The PDK used here is ASAP7 with modified .lib files: the timing, capacitance and power values were changed, while the .lef, .gds and wire RC files are unchanged. All results below are for the modified .lib, and differ from what the original PDK gives.

## config.mk

```make
export PLATFORM = asap7
export DESIGN_NAME = matrix_mac_seq
export DESIGN_NICKNAME = d
export VERILOG_FILES = /design/src/rtl/matrix_mac_seq.sv
export SDC_FILE = /design/constraint.sdc
export NUM_CORES = 2
export LEC_CHECK = 0
export BC_NLDM_LIB_FILES = /design/modified/asap7sc7p5t_AO_RVT_FF_nldm_211120.lib /design/modified/asap7sc7p5t_INVBUF_RVT_FF_nldm_220122.lib /design/modified/asap7sc7p5t_OA_RVT_FF_nldm_211120.lib /design/modified/asap7sc7p5t_SIMPLE_RVT_FF_nldm_211120.lib /design/modified/asap7sc7p5t_SEQ_RVT_FF_nldm_220123.lib
export BUFFER_PORTS_ARGS = -buffer_cell BUFx2_ASAP7_75t_R
export CAP_MARGIN = 0
export CORE_MARGIN = 1
export CORE_UTILIZATION = 65
export CORNER = BC
export CTS_BUF_LIST = BUFx8_ASAP7_75t_R
export DETAILED_ROUTE_END_ITERATION = 10
export PLACE_DENSITY = 0.91
export SLEW_MARGIN = 20
export SYNTH_ARGS = -nofsm -noshare
export SYNTH_HDL_FRONTEND = slang
export SYNTH_SLANG_ARGS = --single-unit
```

## constraint.sdc

```tcl
# times in ps, capacitances in fF
create_clock -name clock_i -period 3960 [get_ports clock_i]
set_clock_uncertainty 10 [all_clocks]
set_input_delay 198 -clock clock_i [delete_from_list [all_inputs] [get_ports clock_i]]
set_output_delay 198 -clock clock_i [all_outputs]
set_load 3 [all_outputs]
```

## src/rtl/matrix_mac_seq.sv

```systemverilog
// Sequential Q0.DW matrix-vector multiplier: LANES products per accepted chunk, one saturated result per row.
// Result is registered 1 cycle after a row's last chunk; row_ready_o is high throughout RUN, outputs have no backpressure.
module matrix_mac_seq #(
   parameter int DW    = 16,
   parameter int N     = 64,
   parameter int LANES = 4
) (
   input  logic                  clock_i,
   input  logic                  reset_i,
   input  logic                  start_i,
   input  logic                  rnd_i,
   input  logic [N*DW-1:0]       vec_in_i,
   input  logic                  row_valid_i,
   output logic                  row_ready_o,
   input  logic [LANES*DW-1:0]   row_data_i,
   output logic                  out_valid_o,
   output logic [DW-1:0]         out_data_o,
   output logic                  out_sat_o,
   output logic                  out_last_o,
   output logic                  busy_o,
   output logic                  done_o,
   output logic                  sat_any_o
);

   localparam int CHUNKS = N / LANES;
   localparam int AW     = DW + $clog2(N);
   localparam int CW     = (CHUNKS > 1) ? $clog2(CHUNKS) : 1;
   localparam int RW     = (N > 1) ? $clog2(N) : 1;
   localparam logic [2*DW-1:0] HALF = (2*DW)'(1) << (DW-1);

   typedef enum logic {IDLE, RUN} state_t;

   state_t            state_q;
   logic [N*DW-1:0]   vec_q;
   logic              rnd_q;
   logic [AW-1:0]     acc_q;
   logic [CW-1:0]     chunk_q;
   logic [RW-1:0]     row_q;
   logic              out_valid_q;
   logic [DW-1:0]     out_data_q;
   logic              out_sat_q;
   logic              out_last_q;
   logic              done_q;
   logic              sat_any_q;

   logic [AW-1:0]     acc_d;
   logic [DW-1:0]     a_lane;
   logic [DW-1:0]     b_lane;
   logic [2*DW-1:0]   prod;
   logic              sat_d;
   logic              row_end;
   logic              last_row;

   // Lane k multiplies A[chunk*LANES+k]; products are reduced to Q0.DW before accumulation.
   always_comb begin
      acc_d  = acc_q;
      a_lane = '0;
      b_lane = '0;
      prod   = '0;
      for (int k = 0; k < LANES; k++) begin
         a_lane = vec_q[(int'(chunk_q) * LANES + k) * DW +: DW];
         b_lane = row_data_i[k*DW +: DW];
         prod   = (2*DW)'(a_lane) * (2*DW)'(b_lane);
         if (rnd_q) begin
            prod = prod + HALF;
         end
         acc_d = acc_d + AW'(prod >> DW);
      end
   end

   assign sat_d    = |acc_d[AW-1:DW];
   assign row_end  = (chunk_q == CW'(CHUNKS-1));
   assign last_row = (row_q == RW'(N-1));

   always_ff @(posedge clock_i) begin
      if (reset_i) begin
         state_q     <= IDLE;
         vec_q       <= '0;
         rnd_q       <= 1'b0;
         acc_q       <= '0;
         chunk_q     <= '0;
         row_q       <= '0;
         out_valid_q <= 1'b0;
         out_data_q  <= '0;
         out_sat_q   <= 1'b0;
         out_last_q  <= 1'b0;
         done_q      <= 1'b0;
         sat_any_q   <= 1'b0;
      end else begin
         out_valid_q <= 1'b0;
         done_q      <= 1'b0;
         case (state_q)
            IDLE: begin
               if (start_i) begin
                  vec_q     <= vec_in_i;
                  rnd_q     <= rnd_i;
                  acc_q     <= '0;
                  chunk_q   <= '0;
                  row_q     <= '0;
                  sat_any_q <= 1'b0;
                  state_q   <= RUN;
               end
            end
            RUN: begin
               if (row_valid_i) begin
                  if (!row_end) begin
                     acc_q   <= acc_d;
                     chunk_q <= chunk_q + CW'(1);
                  end else begin
                     out_data_q  <= sat_d ? {DW{1'b1}} : acc_d[DW-1:0];
                     out_sat_q   <= sat_d;
                     sat_any_q   <= sat_any_q | sat_d;
                     out_valid_q <= 1'b1;
                     out_last_q  <= last_row;
                     acc_q       <= '0;
                     chunk_q     <= '0;
                     if (last_row) begin
                        done_q  <= 1'b1;
                        row_q   <= '0;
                        state_q <= IDLE;
                     end else begin
                        row_q <= row_q + RW'(1);
                     end
                  end
               end
            end
            default: state_q <= IDLE;
         endcase
      end
   end

   assign row_ready_o = (state_q == RUN);
   assign busy_o      = (state_q == RUN);
   assign out_valid_o = out_valid_q;
   assign out_data_o  = out_data_q;
   assign out_sat_o   = out_sat_q;
   assign out_last_o  = out_last_q;
   assign done_o      = done_q;
   assign sat_any_o   = sat_any_q;

endmodule

```

## asap7_excerpts/config.mk

```make
# From asap7/config.mk (excerpt)
# The design's config.mk overrides what is set with ?=.
export DONT_USE_CELLS          = *x1p*_ASAP7* *xp*_ASAP7*
export DONT_USE_CELLS          += SDF* ICG*
export PLACE_DENSITY ?= 0.60
export MIN_ROUTING_LAYER       ?= M2
export MIN_CLK_ROUTING_LAYER   ?= M4
export MAX_ROUTING_LAYER       ?= M7
```

## asap7_excerpts/tech.lef

```lef
# From asap7/lef/asap7_tech_1x_201209.lef (excerpt)
LAYER M1
  TYPE ROUTING ;
  DIRECTION VERTICAL ;
  PITCH 0.036 ;
  WIDTH 0.018 ;
END M1
LAYER M2
  TYPE ROUTING ;
  DIRECTION HORIZONTAL ;
  WIDTH 0.018 ;
  PITCH 0.045 0.036 ;
END M2
LAYER M3
  TYPE ROUTING ;
  DIRECTION VERTICAL ;
  PITCH 0.036 ;
  WIDTH 0.018 ;
END M3
LAYER M4
  TYPE ROUTING ;
  DIRECTION HORIZONTAL ;
  PITCH 0.048 ;
  WIDTH 0.024 ;
END M4
LAYER M5
  TYPE ROUTING ;
  DIRECTION VERTICAL ;
  PITCH 0.048 ;
  WIDTH 0.024 ;
END M5
LAYER M6
  TYPE ROUTING ;
  DIRECTION HORIZONTAL ;
  PITCH 0.064 ;
  WIDTH 0.032 ;
END M6
LAYER M7
  TYPE ROUTING ;
  DIRECTION VERTICAL ;
  PITCH 0.064 ;
  WIDTH 0.032 ;
  TYPE ROUTING ;
  DIRECTION VERTICAL ;
END M7
# From asap7/lef/asap7sc7p5t_28_R_1x_220121a.lef (excerpt)
SITE asap7sc7p5t
  CLASS CORE ;
  SIZE 0.054 BY 0.270 ;
END asap7sc7p5t
```

## asap7_excerpts/setRC.tcl

```tcl
# From asap7/setRC.tcl (excerpt)
# kohm/um and fF/um, for estimates until the routed wires are extracted.
set_layer_rc -layer M2 -resistance 4.62311E-02 -capacitance 1.84542E-01
set_layer_rc -layer M3 -resistance 3.63251E-02 -capacitance 1.53955E-01
set_layer_rc -layer M4 -resistance 2.03083E-02 -capacitance 1.89434E-01
set_layer_rc -layer M5 -resistance 1.93005E-02 -capacitance 1.71593E-01
set_layer_rc -layer M6 -resistance 1.18619E-02 -capacitance 1.76146E-01
set_layer_rc -layer M7 -resistance 1.25311E-02 -capacitance 1.47030E-01
set_wire_rc -signal -resistance 3.23151E-02 -capacitance 1.73323E-01
set_wire_rc -clock -resistance 5.13971E-02 -capacitance 1.44549E-01
```

## asap7_excerpts/modified/cells.lib

```liberty
/* modified .lib: these are not the original PDK's values */
/* Excerpt of the modified library that the flow read. It holds, for a selection of cell families,
   the type with the most instances after synthesis. It also covers part of the worst setup path
   after synthesis. Delay tables are given for some arcs of that path, cut to the rows and columns
   near its slews and loads. Where several tables fit an arc's edges, the slowest sets its delay;
   tables that set no delay on this path are left out. The other tables are samples, cut to their
   first index points. All files have the units and conditions of the first. Everything else is left
   out. */
/* /design/modified/asap7sc7p5t_AO_RVT_FF_nldm_211120.lib (modified) */
library (asap7sc7p5t_AO_RVT_FF_nldm_211120) {
  delay_model : table_lookup;
  capacitive_load_unit (1,ff);
  leakage_power_unit : "1pW";
  time_unit : "1ps";
  voltage_unit : "1V";
  input_threshold_pct_fall : 50;
  input_threshold_pct_rise : 50;
  nom_voltage : 0.77;
  output_threshold_pct_fall : 50;
  output_threshold_pct_rise : 50;
  slew_lower_threshold_pct_fall : 10;
  slew_lower_threshold_pct_rise : 10;
  slew_upper_threshold_pct_fall : 90;
  slew_upper_threshold_pct_rise : 90;
  lu_table_template (delay_template_7x7_x1) {
    variable_1 : input_net_transition;
    variable_2 : total_output_net_capacitance;
  }
  cell (AO21x1_ASAP7_75t_R) {
    area : 0.08748;
    leakage_power () {
      value : 48.3889;
    }
    pin (Y) {
      direction : output;
      function : "(A1 * A2) + (B)";
    }
    pin (A1) {
      direction : input;
      capacitance : 0.849411;
    }
    pin (A2) {
      direction : input;
      capacitance : 0.868817;
    }
    pin (B) {
      direction : input;
      capacitance : 0.869214;
    }
  }
  cell (AO221x1_ASAP7_75t_R) {
    area : 0.1458;
    pin (Y) {
      direction : output;
      function : "(A1 * A2) + (B1 * B2) + (C)";
      timing () {
        related_pin : "B1";
        timing_sense : positive_unate;
        timing_type : combinational;
        when : "(A1 * !A2 * B2 * !C)";
        cell_fall (delay_template_7x7_x1) {
          index_1 ("10, 20, 40");
          index_2 ("2.88, 5.76, 11.52");
          values ( \
            "26.1626, 33.3232, 46.5913", \
            "28.8674, 35.9617, 49.2467", \
            "33.4136, 40.6494, 53.8295" \
          );
        }
      }
    }
    pin (A1) {
      direction : input;
      capacitance : 0.718425;
    }
    pin (A2) {
      direction : input;
      capacitance : 0.67159;
    }
    pin (B1) {
      direction : input;
      capacitance : 0.781496;
    }
    pin (B2) {
      direction : input;
      capacitance : 0.736493;
    }
    pin (C) {
      direction : input;
      capacitance : 0.732144;
    }
  }
}
/* /design/modified/asap7sc7p5t_INVBUF_RVT_FF_nldm_220122.lib (modified) */
library (asap7sc7p5t_INVBUF_RVT_FF_nldm_211120) {
  lu_table_template (delay_template_7x7_x1) {
    variable_1 : input_net_transition;
    variable_2 : total_output_net_capacitance;
  }
  cell (BUFx2_ASAP7_75t_R) {
    area : 0.0729;
    leakage_power () {
      value : 46.9684;
    }
    pin (Y) {
      direction : output;
      function : "A";
    }
    pin (A) {
      direction : input;
      capacitance : 0.623205;
    }
  }
  cell (BUFx6f_ASAP7_75t_R) {
    area : 0.1458;
    pin (Y) {
      direction : output;
      function : "A";
      timing () {
        related_pin : "A";
        timing_sense : positive_unate;
        timing_type : combinational;
        cell_fall (delay_template_7x7_x1) {
          index_1 ("5, 10, 20, 40, 80");
          index_2 ("5.76, 11.52, 23.04");
          values ( \
            "17.9456, 21.6455, 28.2091", \
            "20.2285, 23.9558, 30.5061", \
            "24.4143, 28.0733, 34.6199", \
            "30.4965, 34.3251, 41.013", \
            "39.06, 43.1775, 50.0993" \
          );
        }
      }
    }
    pin (A) {
      direction : input;
      capacitance : 1.43981;
    }
  }
  cell (INVx1_ASAP7_75t_R) {
    area : 0.04374;
    leakage_power () {
      value : 27.3976;
    }
    pin (Y) {
      direction : output;
      function : "!A";
      timing () {
        related_pin : "A";
        timing_sense : negative_unate;
        timing_type : combinational;
        cell_rise (delay_template_7x7_x1) {
          index_1 ("5, 10, 20");
          index_2 ("0.72, 1.44, 2.88");
          values ( \
            "5.86879, 8.10032, 12.47", \
            "7.5389, 10.0005, 14.3505", \
            "9.90243, 13.1722, 18.3247" \
          );
        }
      }
    }
    pin (A) {
      direction : input;
      capacitance : 0.909342;
    }
  }
}
/* /design/modified/asap7sc7p5t_OA_RVT_FF_nldm_211120.lib (modified) */
library (asap7sc7p5t_OA_RVT_FF_nldm_211120) {
  lu_table_template (delay_template_7x7_x1) {
    variable_1 : input_net_transition;
    variable_2 : total_output_net_capacitance;
  }
  power_lut_template (power_template_7x7_x1) {
    variable_1 : input_transition_time;
    variable_2 : total_output_net_capacitance;
  }
  cell (OA211x2_ASAP7_75t_R) {
    area : 0.11664;
    leakage_power () {
      value : 81.3038;
    }
    pin (Y) {
      direction : output;
      function : "(A1 * B * C) + (A2 * B * C)";
      timing () {
        related_pin : "C";
        timing_sense : positive_unate;
        timing_type : combinational;
        when : "(A1 * A2 * B)";
        cell_fall (delay_template_7x7_x1) {
          index_1 ("5, 10");
          index_2 ("1.44, 2.88");
          values ( \
            "24.1579, 26.7428", \
            "25.5168, 28.1136" \
          );
        }
      }
      internal_power () {
        related_pin : "C";
        when : "(!A1 * A2 * B)";
        rise_power (power_template_7x7_x1) {
          index_1 ("5, 10");
          index_2 ("1.44, 2.88, 5.76");
          values ( \
            "0.382156, 0.392147, 0.407523", \
            "0.378612, 0.388264, 0.403774" \
          );
        }
      }
    }
    pin (A1) {
      direction : input;
      capacitance : 0.497873;
    }
    pin (A2) {
      direction : input;
      capacitance : 0.524785;
    }
    pin (B) {
      direction : input;
      capacitance : 0.402056;
    }
    pin (C) {
      direction : input;
      capacitance : 0.41148;
    }
  }
}
/* /design/modified/asap7sc7p5t_SIMPLE_RVT_FF_nldm_211120.lib (modified) */
library (asap7sc7p5t_SIMPLE_RVT_FF_nldm_250407) {
  lu_table_template (delay_template_7x7) {
    variable_1 : input_net_transition;
    variable_2 : total_output_net_capacitance;
  }
  power_lut_template (power_template_7x7) {
    variable_1 : input_transition_time;
    variable_2 : total_output_net_capacitance;
  }
  cell (AND2x2_ASAP7_75t_R) {
    area : 0.08748;
    cell_leakage_power : 91.3895;
    leakage_power () {
      value : 91.3895;
    }
    pin (Y) {
      direction : output;
      function : "(A * B)";
      timing () {
        related_pin : "A";
        timing_sense : positive_unate;
        timing_type : combinational;
        cell_rise (delay_template_7x7) {
          index_1 ("5, 10");
          index_2 ("1.44, 2.88, 5.76");
          values ( \
            "24.0421, 28.1588, 35.2602", \
            "25.6468, 29.7596, 36.8516" \
          );
        }
      }
    }
    pin (A) {
      direction : input;
      capacitance : 0.63339;
    }
    pin (B) {
      direction : input;
      capacitance : 0.646252;
    }
  }
  cell (FAx1_ASAP7_75t_R) {
    area : 0.20412;
    cell_leakage_power : 130.887;
    leakage_power () {
      value : 130.887;
    }
    pin (CON) {
      direction : output;
      function : "(!A * !B) + (!A * !CI) + (!B * !CI)";
      internal_power () {
        related_pin : "CI";
        rise_power (power_template_7x7) {
          index_1 ("5, 10, 20");
          index_2 ("0.72, 1.44, 2.88");
          values ( \
            "0.597624, 0.60174, 0.604771", \
            "0.588829, 0.595283, 0.600858", \
            "0.574991, 0.584404, 0.593536" \
          );
        }
      }
    }
    pin (SN) {
      direction : output;
      function : "(A * B * !CI) + (A * !B * CI) + (!A * B * CI) + (!A * !B * !CI)";
    }
    pin (A) {
      direction : input;
      capacitance : 2.18631;
    }
    pin (B) {
      direction : input;
      capacitance : 2.39892;
    }
    pin (CI) {
      direction : input;
      capacitance : 1.76688;
    }
  }
  cell (MAJx2_ASAP7_75t_R) {
    area : 0.13122;
    pin (Y) {
      direction : output;
      function : "(A * B) + (A * C) + (B * C)";
      timing () {
        related_pin : "C";
        timing_sense : positive_unate;
        timing_type : combinational;
        when : "(!A * B)";
        cell_fall (delay_template_7x7) {
          index_1 ("5, 10, 20");
          index_2 ("1.44, 2.88, 5.76");
          values ( \
            "27.0754, 30.6131, 36.4458", \
            "28.9575, 32.4919, 38.3326", \
            "32.3524, 35.8794, 41.7232" \
          );
        }
      }
    }
    pin (A) {
      direction : input;
      capacitance : 0.706295;
    }
    pin (B) {
      direction : input;
      capacitance : 1.33825;
    }
    pin (C) {
      direction : input;
      capacitance : 1.15245;
    }
  }
  cell (NAND2x1_ASAP7_75t_R) {
    area : 0.08748;
    cell_leakage_power : 43.8137;
    leakage_power () {
      value : 43.8137;
    }
    pin (Y) {
      direction : output;
      function : "(!A) + (!B)";
      timing () {
        related_pin : "A";
        timing_sense : negative_unate;
        timing_type : combinational;
        cell_rise (delay_template_7x7) {
          index_1 ("5, 10, 20");
          index_2 ("0.72, 1.44");
          values ( \
            "6.66925, 8.39119", \
            "8.07882, 9.81105", \
            "10.5731, 12.6342" \
          );
        }
      }
    }
    pin (A) {
      direction : input;
      capacitance : 1.46741;
    }
    pin (B) {
      direction : input;
      capacitance : 1.46955;
    }
  }
  cell (NOR2x1_ASAP7_75t_R) {
    area : 0.08748;
    cell_leakage_power : 43.5793;
    leakage_power () {
      value : 43.5793;
    }
    pin (Y) {
      direction : output;
      function : "(!A * !B)";
      timing () {
        related_pin : "A";
        timing_sense : negative_unate;
        timing_type : combinational;
        cell_rise (delay_template_7x7) {
          index_1 ("5, 10");
          index_2 ("0.72, 1.44");
          values ( \
            "10.4339, 13.3389", \
            "12.3081, 15.3058" \
          );
        }
      }
    }
    pin (A) {
      direction : input;
      capacitance : 1.43806;
    }
    pin (B) {
      direction : input;
      capacitance : 1.45753;
    }
  }
  cell (OR3x1_ASAP7_75t_R) {
    area : 0.08748;
    cell_leakage_power : 71.3506;
    leakage_power () {
      value : 71.3506;
    }
    pin (Y) {
      direction : output;
      function : "(A) + (B) + (C)";
      timing () {
        related_pin : "C";
        timing_sense : positive_unate;
        timing_type : combinational;
        cell_fall (delay_template_7x7) {
          index_1 ("10, 20, 40");
          index_2 ("1.44, 2.88, 5.76");
          values ( \
            "25.7504, 30.477, 38.6761", \
            "27.6273, 32.3562, 40.5623", \
            "30.5526, 35.418, 43.7401" \
          );
        }
      }
    }
    pin (A) {
      direction : input;
      capacitance : 0.692917;
    }
    pin (B) {
      direction : input;
      capacitance : 0.649978;
    }
    pin (C) {
      direction : input;
      capacitance : 0.685044;
    }
  }
  cell (XNOR2x2_ASAP7_75t_R) {
    area : 0.16038;
    cell_leakage_power : 148.19;
    leakage_power () {
      value : 148.19;
    }
    pin (Y) {
      direction : output;
      function : "(A * B) + (!A * !B)";
      timing () {
        related_pin : "A";
        timing_sense : non_unate;
        timing_type : combinational;
        cell_rise (delay_template_7x7) {
          index_1 ("5, 10, 20");
          index_2 ("1.44, 2.88");
          values ( \
            "27.1632, 30.1335", \
            "28.6768, 31.6542", \
            "31.3259, 34.2995" \
          );
        }
      }
    }
    pin (A) {
      direction : input;
      capacitance : 1.43938;
    }
    pin (B) {
      direction : input;
      capacitance : 1.34907;
    }
  }
}
/* /design/modified/asap7sc7p5t_SEQ_RVT_FF_nldm_220123.lib (modified) */
library (asap7sc7p5t_SEQ_RVT_FF_nldm_220123) {
  lu_table_template (delay_template_7x7) {
    variable_1 : input_net_transition;
    variable_2 : total_output_net_capacitance;
  }
  power_lut_template (passive_power_template_7x1) {
    variable_1 : input_transition_time;
  }
  cell (DFFHQNx1_ASAP7_75t_R) {
    area : 0.2916;
    leakage_power () {
      value : 152.205;
    }
    pin (QN) {
      direction : output;
      function : "IQN";
      timing () {
        related_pin : "CLK";
        timing_sense : non_unate;
        timing_type : rising_edge;
        cell_fall (delay_template_7x7) {
          index_1 ("5, 10, 20");
          index_2 ("0.72, 1.44, 2.88");
          values ( \
            "35.4431, 39.3679, 45.7221", \
            "37.1206, 41.0488, 47.4045", \
            "40.1071, 44.0364, 50.3854" \
          );
        }
      }
    }
    pin (CLK) {
      direction : input;
      capacitance : 0.636852;
      internal_power () {
        when : "(!D * !QN)";
        fall_power (passive_power_template_7x1) {
          index_1 ("5, 10, 20");
          values ( \
            "0.861327, 0.854374, 0.848186" \
          );
        }
      }
    }
    pin (D) {
      direction : input;
      capacitance : 0.758047;
    }
    ff (IQN,IQNN) {
      clocked_on : "CLK";
      next_state : "!D";
    }
  }
}
```

Results with the modified .lib:
-- Use of the excerpt's cells after synthesis
- cells by type (cell type ; count ; area (µm²)):
    NAND2x1 ; 1771 ; 154.927
    INVx1 ; 1640 ; 71.734
    OA211x2 ; 1472 ; 171.694
    DFFHQNx1 ; 1079 ; 314.636
    AND2x2 ; 913 ; 79.869
    FAx1 ; 765 ; 156.152
    BUFx2 ; 737 ; 53.727
    XNOR2x2 ; 406 ; 65.114
    AO21x1 ; 265 ; 23.182
    OR3x1 ; 204 ; 17.846
    MAJx2 ; 152 ; 19.945
    NOR2x1 ; 123 ; 10.760
    AO221x1 ; 13 ; 1.895
    BUFx6f ; 11 ; 1.604
    other types (39) ; 1082 ; 126.977
    all cells ; 10633 ; 1270.064

-- Worst setup path after synthesis, arc by arc
OpenSTA, ideal clock, no wires.
- path type: reg2reg
- clock arrival at the launching flip-flop: 0.0 ps
- arc by arc (cell type ; timing arc ; edges ; input transition (ps) ; fanout ; load (fF) ; cell delay (ps) ; output arrival (ps)):
    DFFHQNx1 ; CLK->QN ; rise->fall ; 0.0 ; 1 ; 1.44 ; 37.7 ; 37.7
    BUFx6f ; A->Y ; fall->fall ; 19.0 ; 5 ; 7.47 ; 25.1 ; 62.8
    BUFx6f ; A->Y ; fall->fall ; 13.6 ; 10 ; 9.66 ; 24.2 ; 87.0
    BUFx3 ; A->Y ; fall->fall ; 15.8 ; 10 ; 7.50 ; 28.8 ; 115.8
    BUFx6f ; A->Y ; fall->fall ; 21.1 ; 10 ; 12.62 ; 29.1 ; 144.9
    BUFx3 ; A->Y ; fall->fall ; 19.5 ; 10 ; 8.51 ; 31.5 ; 176.4
    BUFx4f ; A->Y ; fall->fall ; 23.4 ; 10 ; 12.40 ; 33.5 ; 209.9
    BUFx2 ; A->Y ; fall->fall ; 25.6 ; 10 ; 9.22 ; 40.1 ; 250.1
    BUFx2 ; A->Y ; fall->fall ; 34.9 ; 10 ; 8.73 ; 42.5 ; 292.6
    BUFx2 ; A->Y ; fall->fall ; 33.8 ; 10 ; 6.50 ; 38.5 ; 331.1
    BUFx3 ; A->Y ; fall->fall ; 26.6 ; 10 ; 6.35 ; 31.4 ; 362.5
    BUFx3 ; A->Y ; fall->fall ; 19.2 ; 10 ; 12.47 ; 35.8 ; 398.3
    [46 not listed] ; - ; - ; - ; - ; - ; - ; -
    OA211x2 ; C->Y ; fall->fall ; 8.1 ; 2 ; 2.59 ; 27.1 ; 2026.6
    MAJx2 ; C->Y ; fall->fall ; 13.2 ; 1 ; 1.15 ; 29.3 ; 2055.9
    MAJx2 ; C->Y ; fall->fall ; 14.8 ; 2 ; 2.59 ; 33.4 ; 2089.3
    MAJx2 ; C->Y ; fall->fall ; 18.9 ; 2 ; 2.02 ; 33.4 ; 2122.7
    MAJx2 ; C->Y ; fall->fall ; 17.5 ; 2 ; 2.22 ; 33.4 ; 2156.1
    AO221x1 ; B1->Y ; fall->fall ; 15.5 ; 4 ; 4.32 ; 31.2 ; 2187.4
    OR3x1 ; C->Y ; fall->fall ; 25.5 ; 3 ; 2.68 ; 32.5 ; 2219.9
    OA211x2 ; A2->Y ; fall->fall ; 20.3 ; 1 ; 0.60 ; 22.3 ; 2242.2
    OR5x1 ; E->Y ; fall->fall ; 8.1 ; 1 ; 0.62 ; 35.1 ; 2277.3
    BUFx2 ; A->Y ; fall->fall ; 12.0 ; 9 ; 6.11 ; 29.8 ; 2307.1
    BUFx2 ; A->Y ; fall->fall ; 24.5 ; 10 ; 5.69 ; 34.0 ; 2341.1
    OA21x2 ; A1->Y ; fall->fall ; 23.5 ; 1 ; 0.76 ; 17.5 ; 2358.6
- arrival: 2358.6 ps
- required time: 3942.5 ps
- slack: 1583.9 ps

Results with the modified .lib:
==> impl_metrics.csv <==
group,metric,value,unit
sta,hold_viol,0,
floorplanning,die_y,46.2,um
floorplanning,core_area,1940,um^2
clocking,cts_hold_buf,0,
critical_path,crit_top_cell,"FAx1",
floorplanning,die_area,2130,um^2
clocking,numCtsBuffers,132,
logic_synthesis,synthArstFlopShare,0,%
clocking,clock-root-buffer,"BUFx8",
place,port-buffer-count,1115,
logic_synthesis,synth.distinct_cells,53,
clocking,clock_sinks,1079,
logic_synthesis,synth_area_leaders,"DFFHQNx1 (25%), OA211x2 (14%), FAx1 (12%)",
place,gp_congestion,0.676,
finish,nNetsFinal,13000,
place,dp_hpwl,29200,um
place,placed_cells,11400,
finish,area_delta_synth_final,6.06,%
floorplanning,num_io_pins,1116,
finish,antennaDiodeCount,0,
drt,via_per_inst,8.40,
drt,via_count,98000,
drt,drc,0,
sta,maxSlewViolCount,0,
floorplanning,rows,163,
sta,slew_headroom,3.16,%
logic_synthesis,synth_top_cell_area_share,24.8,%
drt,antenna_left,0,
critical_path,worstPathMaxFanout,61,
clocking,cts_tree,"done",
clocking,cts.htree.levels,4,
drt,dr.pass1.iters,6,
critical_path,setup.worst_path.end_class,"flip-flop",
sta,finalSetupViolations,0,
floorplanning,start_util,65.3,%
critical_path,crit_type,"flip-flop to flip-flop",
global_route,grt_pass1_vias,88800,
finish,drive_gt1_share,43.4,%
logic_synthesis,yosysMostFrequentCell,"NAND2x1",
logic_synthesis,ys_warn_count,1,
critical_path,arrival,2579,ps
logic_synthesis,syn_nets,12500,
drt,post_drt_wl_per_cell,3.17,um
critical_path,slowest_stage,"FAx1",
logic_synthesis,ys_seq_area_share,24.8,%
logic_synthesis,synthFlopType,"DFFHQNx1",
clocking,clk_latency,133,ps
global_route,grt_max_degree,186,
sta,min_period,2474,ps
critical_path,worstPathRequired,4065,ps
global_route,grt_overflow,0,
logic_synthesis,synth_area,1270,um^2
sta,fin_crit_sh,62.5,%
floorplanning,die_w,46.2,um
global_route,grt_first_pass_wirelength,53100,um
sta,rsz0062_at_grt,"false",
critical_path,slowest_delay,128,ps
sta,max_freq,0.404,GHz
sta,finalSetupTns,0,ps
clocking,cts_setup_buffers,0,
global_route,track_usage,20.1,%
logic_synthesis,ys_ff_latch,1079,
logic_synthesis,syn_inst,10600,
drt,drt_iter0_markers,3213,
clocking,clockBufferDepth,3,
logic_synthesis,yosys-top-cells-count,"NAND2x1 (1771), INVx1 (1640), OA211x2 (1472), DFFHQNx1 (1079), AND2x2 (913)",
clocking,cts_resized,0,
job,maxCapViolations,0,
hold_path,min_path_type,"flip-flop to flip-flop",
outcome,run_status,"complete, no violations",
critical_path,start_kind,"flip-flop",
drt,wirelength,36900,um
finish,post_layout_nonfiller_instances,11700,
logic_synthesis,avgSynthCellArea,0.119,um^2
sta,worst_pin_slew,310,ps
clocking,clk_pin_slew_worst_paths,18,ps
logic_synthesis,synth_area_leader_cell,"DFFHQNx1",
[sequential cells by signal, summed over array words and instances (netlist names)]
register     count
acc_q           22
busy_o           1
chunk_q          4
done_o           1
out_data_o      16
out_last_o       1
out_sat_o        1
out_valid_o      1
rnd_q            1
row_q            6
sat_any_o        1
vec_q         1024
[routing by layer]
layer	routed length [um]	GRT usage [%]
M2	9600	41.3
M5	2540	8.36
M4	7660	11.2
M6	35	0
M7	1	0
M3	17100	38.7
[worst paths after layout]
kind,start,end,slack [ps],depth (start not counted)
min,row_q[4],row_q[4],32,1
min reg2reg,row_q[4],row_q[4],32,1
max,chunk_q[1],out_data_o[2],1486,54
max reg2reg,chunk_q[1],out_data_o[2],1486,54
[through the flow]
| step | hold WS (ps) | util (%) | cell area, um^2 | setup WS (ps) |
|---|---|---|---|---|
| finish | 31.9 | 69.3 | 1350 | 1486 |
| global route | 31.6 | 69.3 | 1350 | 1446 |
| CTS | 31.4 | 69.1 | 1340 | 1546 |
| detailed placement | 31.0 | 67.4 | 1310 | 1545 |
| global placement | 30.6 | 67.4 | 1310 | 1554 |
| floorplan | 29.8 | - | 1270 | 1584 |
[layout by cell type (no fill, tap or decap), types with 123 or more instances in the layout]
cell type  instances
NAND2x1         1770
INVx1           1676
OA211x2         1472
BUFx2           1115
DFFHQNx1        1075
AND2x2           913
FAx1             765
XNOR2x2          406
AO21x1           265
OR3x1            204
AND3x1           202
OR2x2            174
XOR2x2           165
BUFx8            157
OA21x2           155
MAJx2            152
NOR2x1           123
[worst max-delay path: cells and delay by family (launching register included)]
kind | cells | cell delay [ps]
adders and majority gates | 19 | 1032
DFF | 1 | 82
and+or+nand+nor | 12 | 438
xor gates and xnor gates | 3 | 134
buffers and inverters | 10 | 364
AOI/OAI and AO/OA | 10 | 308
[area by class of cell]
cell class | instances | area (um^2)
Timing Repair Buffer | 1187 | 92.1
Fill cell | 8854 | 597
Clock inverter | 61 | 5.58
Inverter | 1643 | 72.1
Multi-Input combinational cell | 7122 | 823
Sequential cell | 1079 | 315
Clock buffer | 157 | 27.5
Tap cell | 408 | 11.9
[cell families after synthesis]
logic type | Yosys count | share of synthesized area (%)
compound gates | 2165 | 19.5
xor+xnor | 576 | 7.28
fa+ha+maj | 917 | 13.9
buf+inv | 2432 | 10.4
flops | 1079 | 24.8
simple gates | 3464 | 24.1
Power is not shown: default switching activity piles up to over one toggle a cycle in this logic, so the estimate is an artifact.
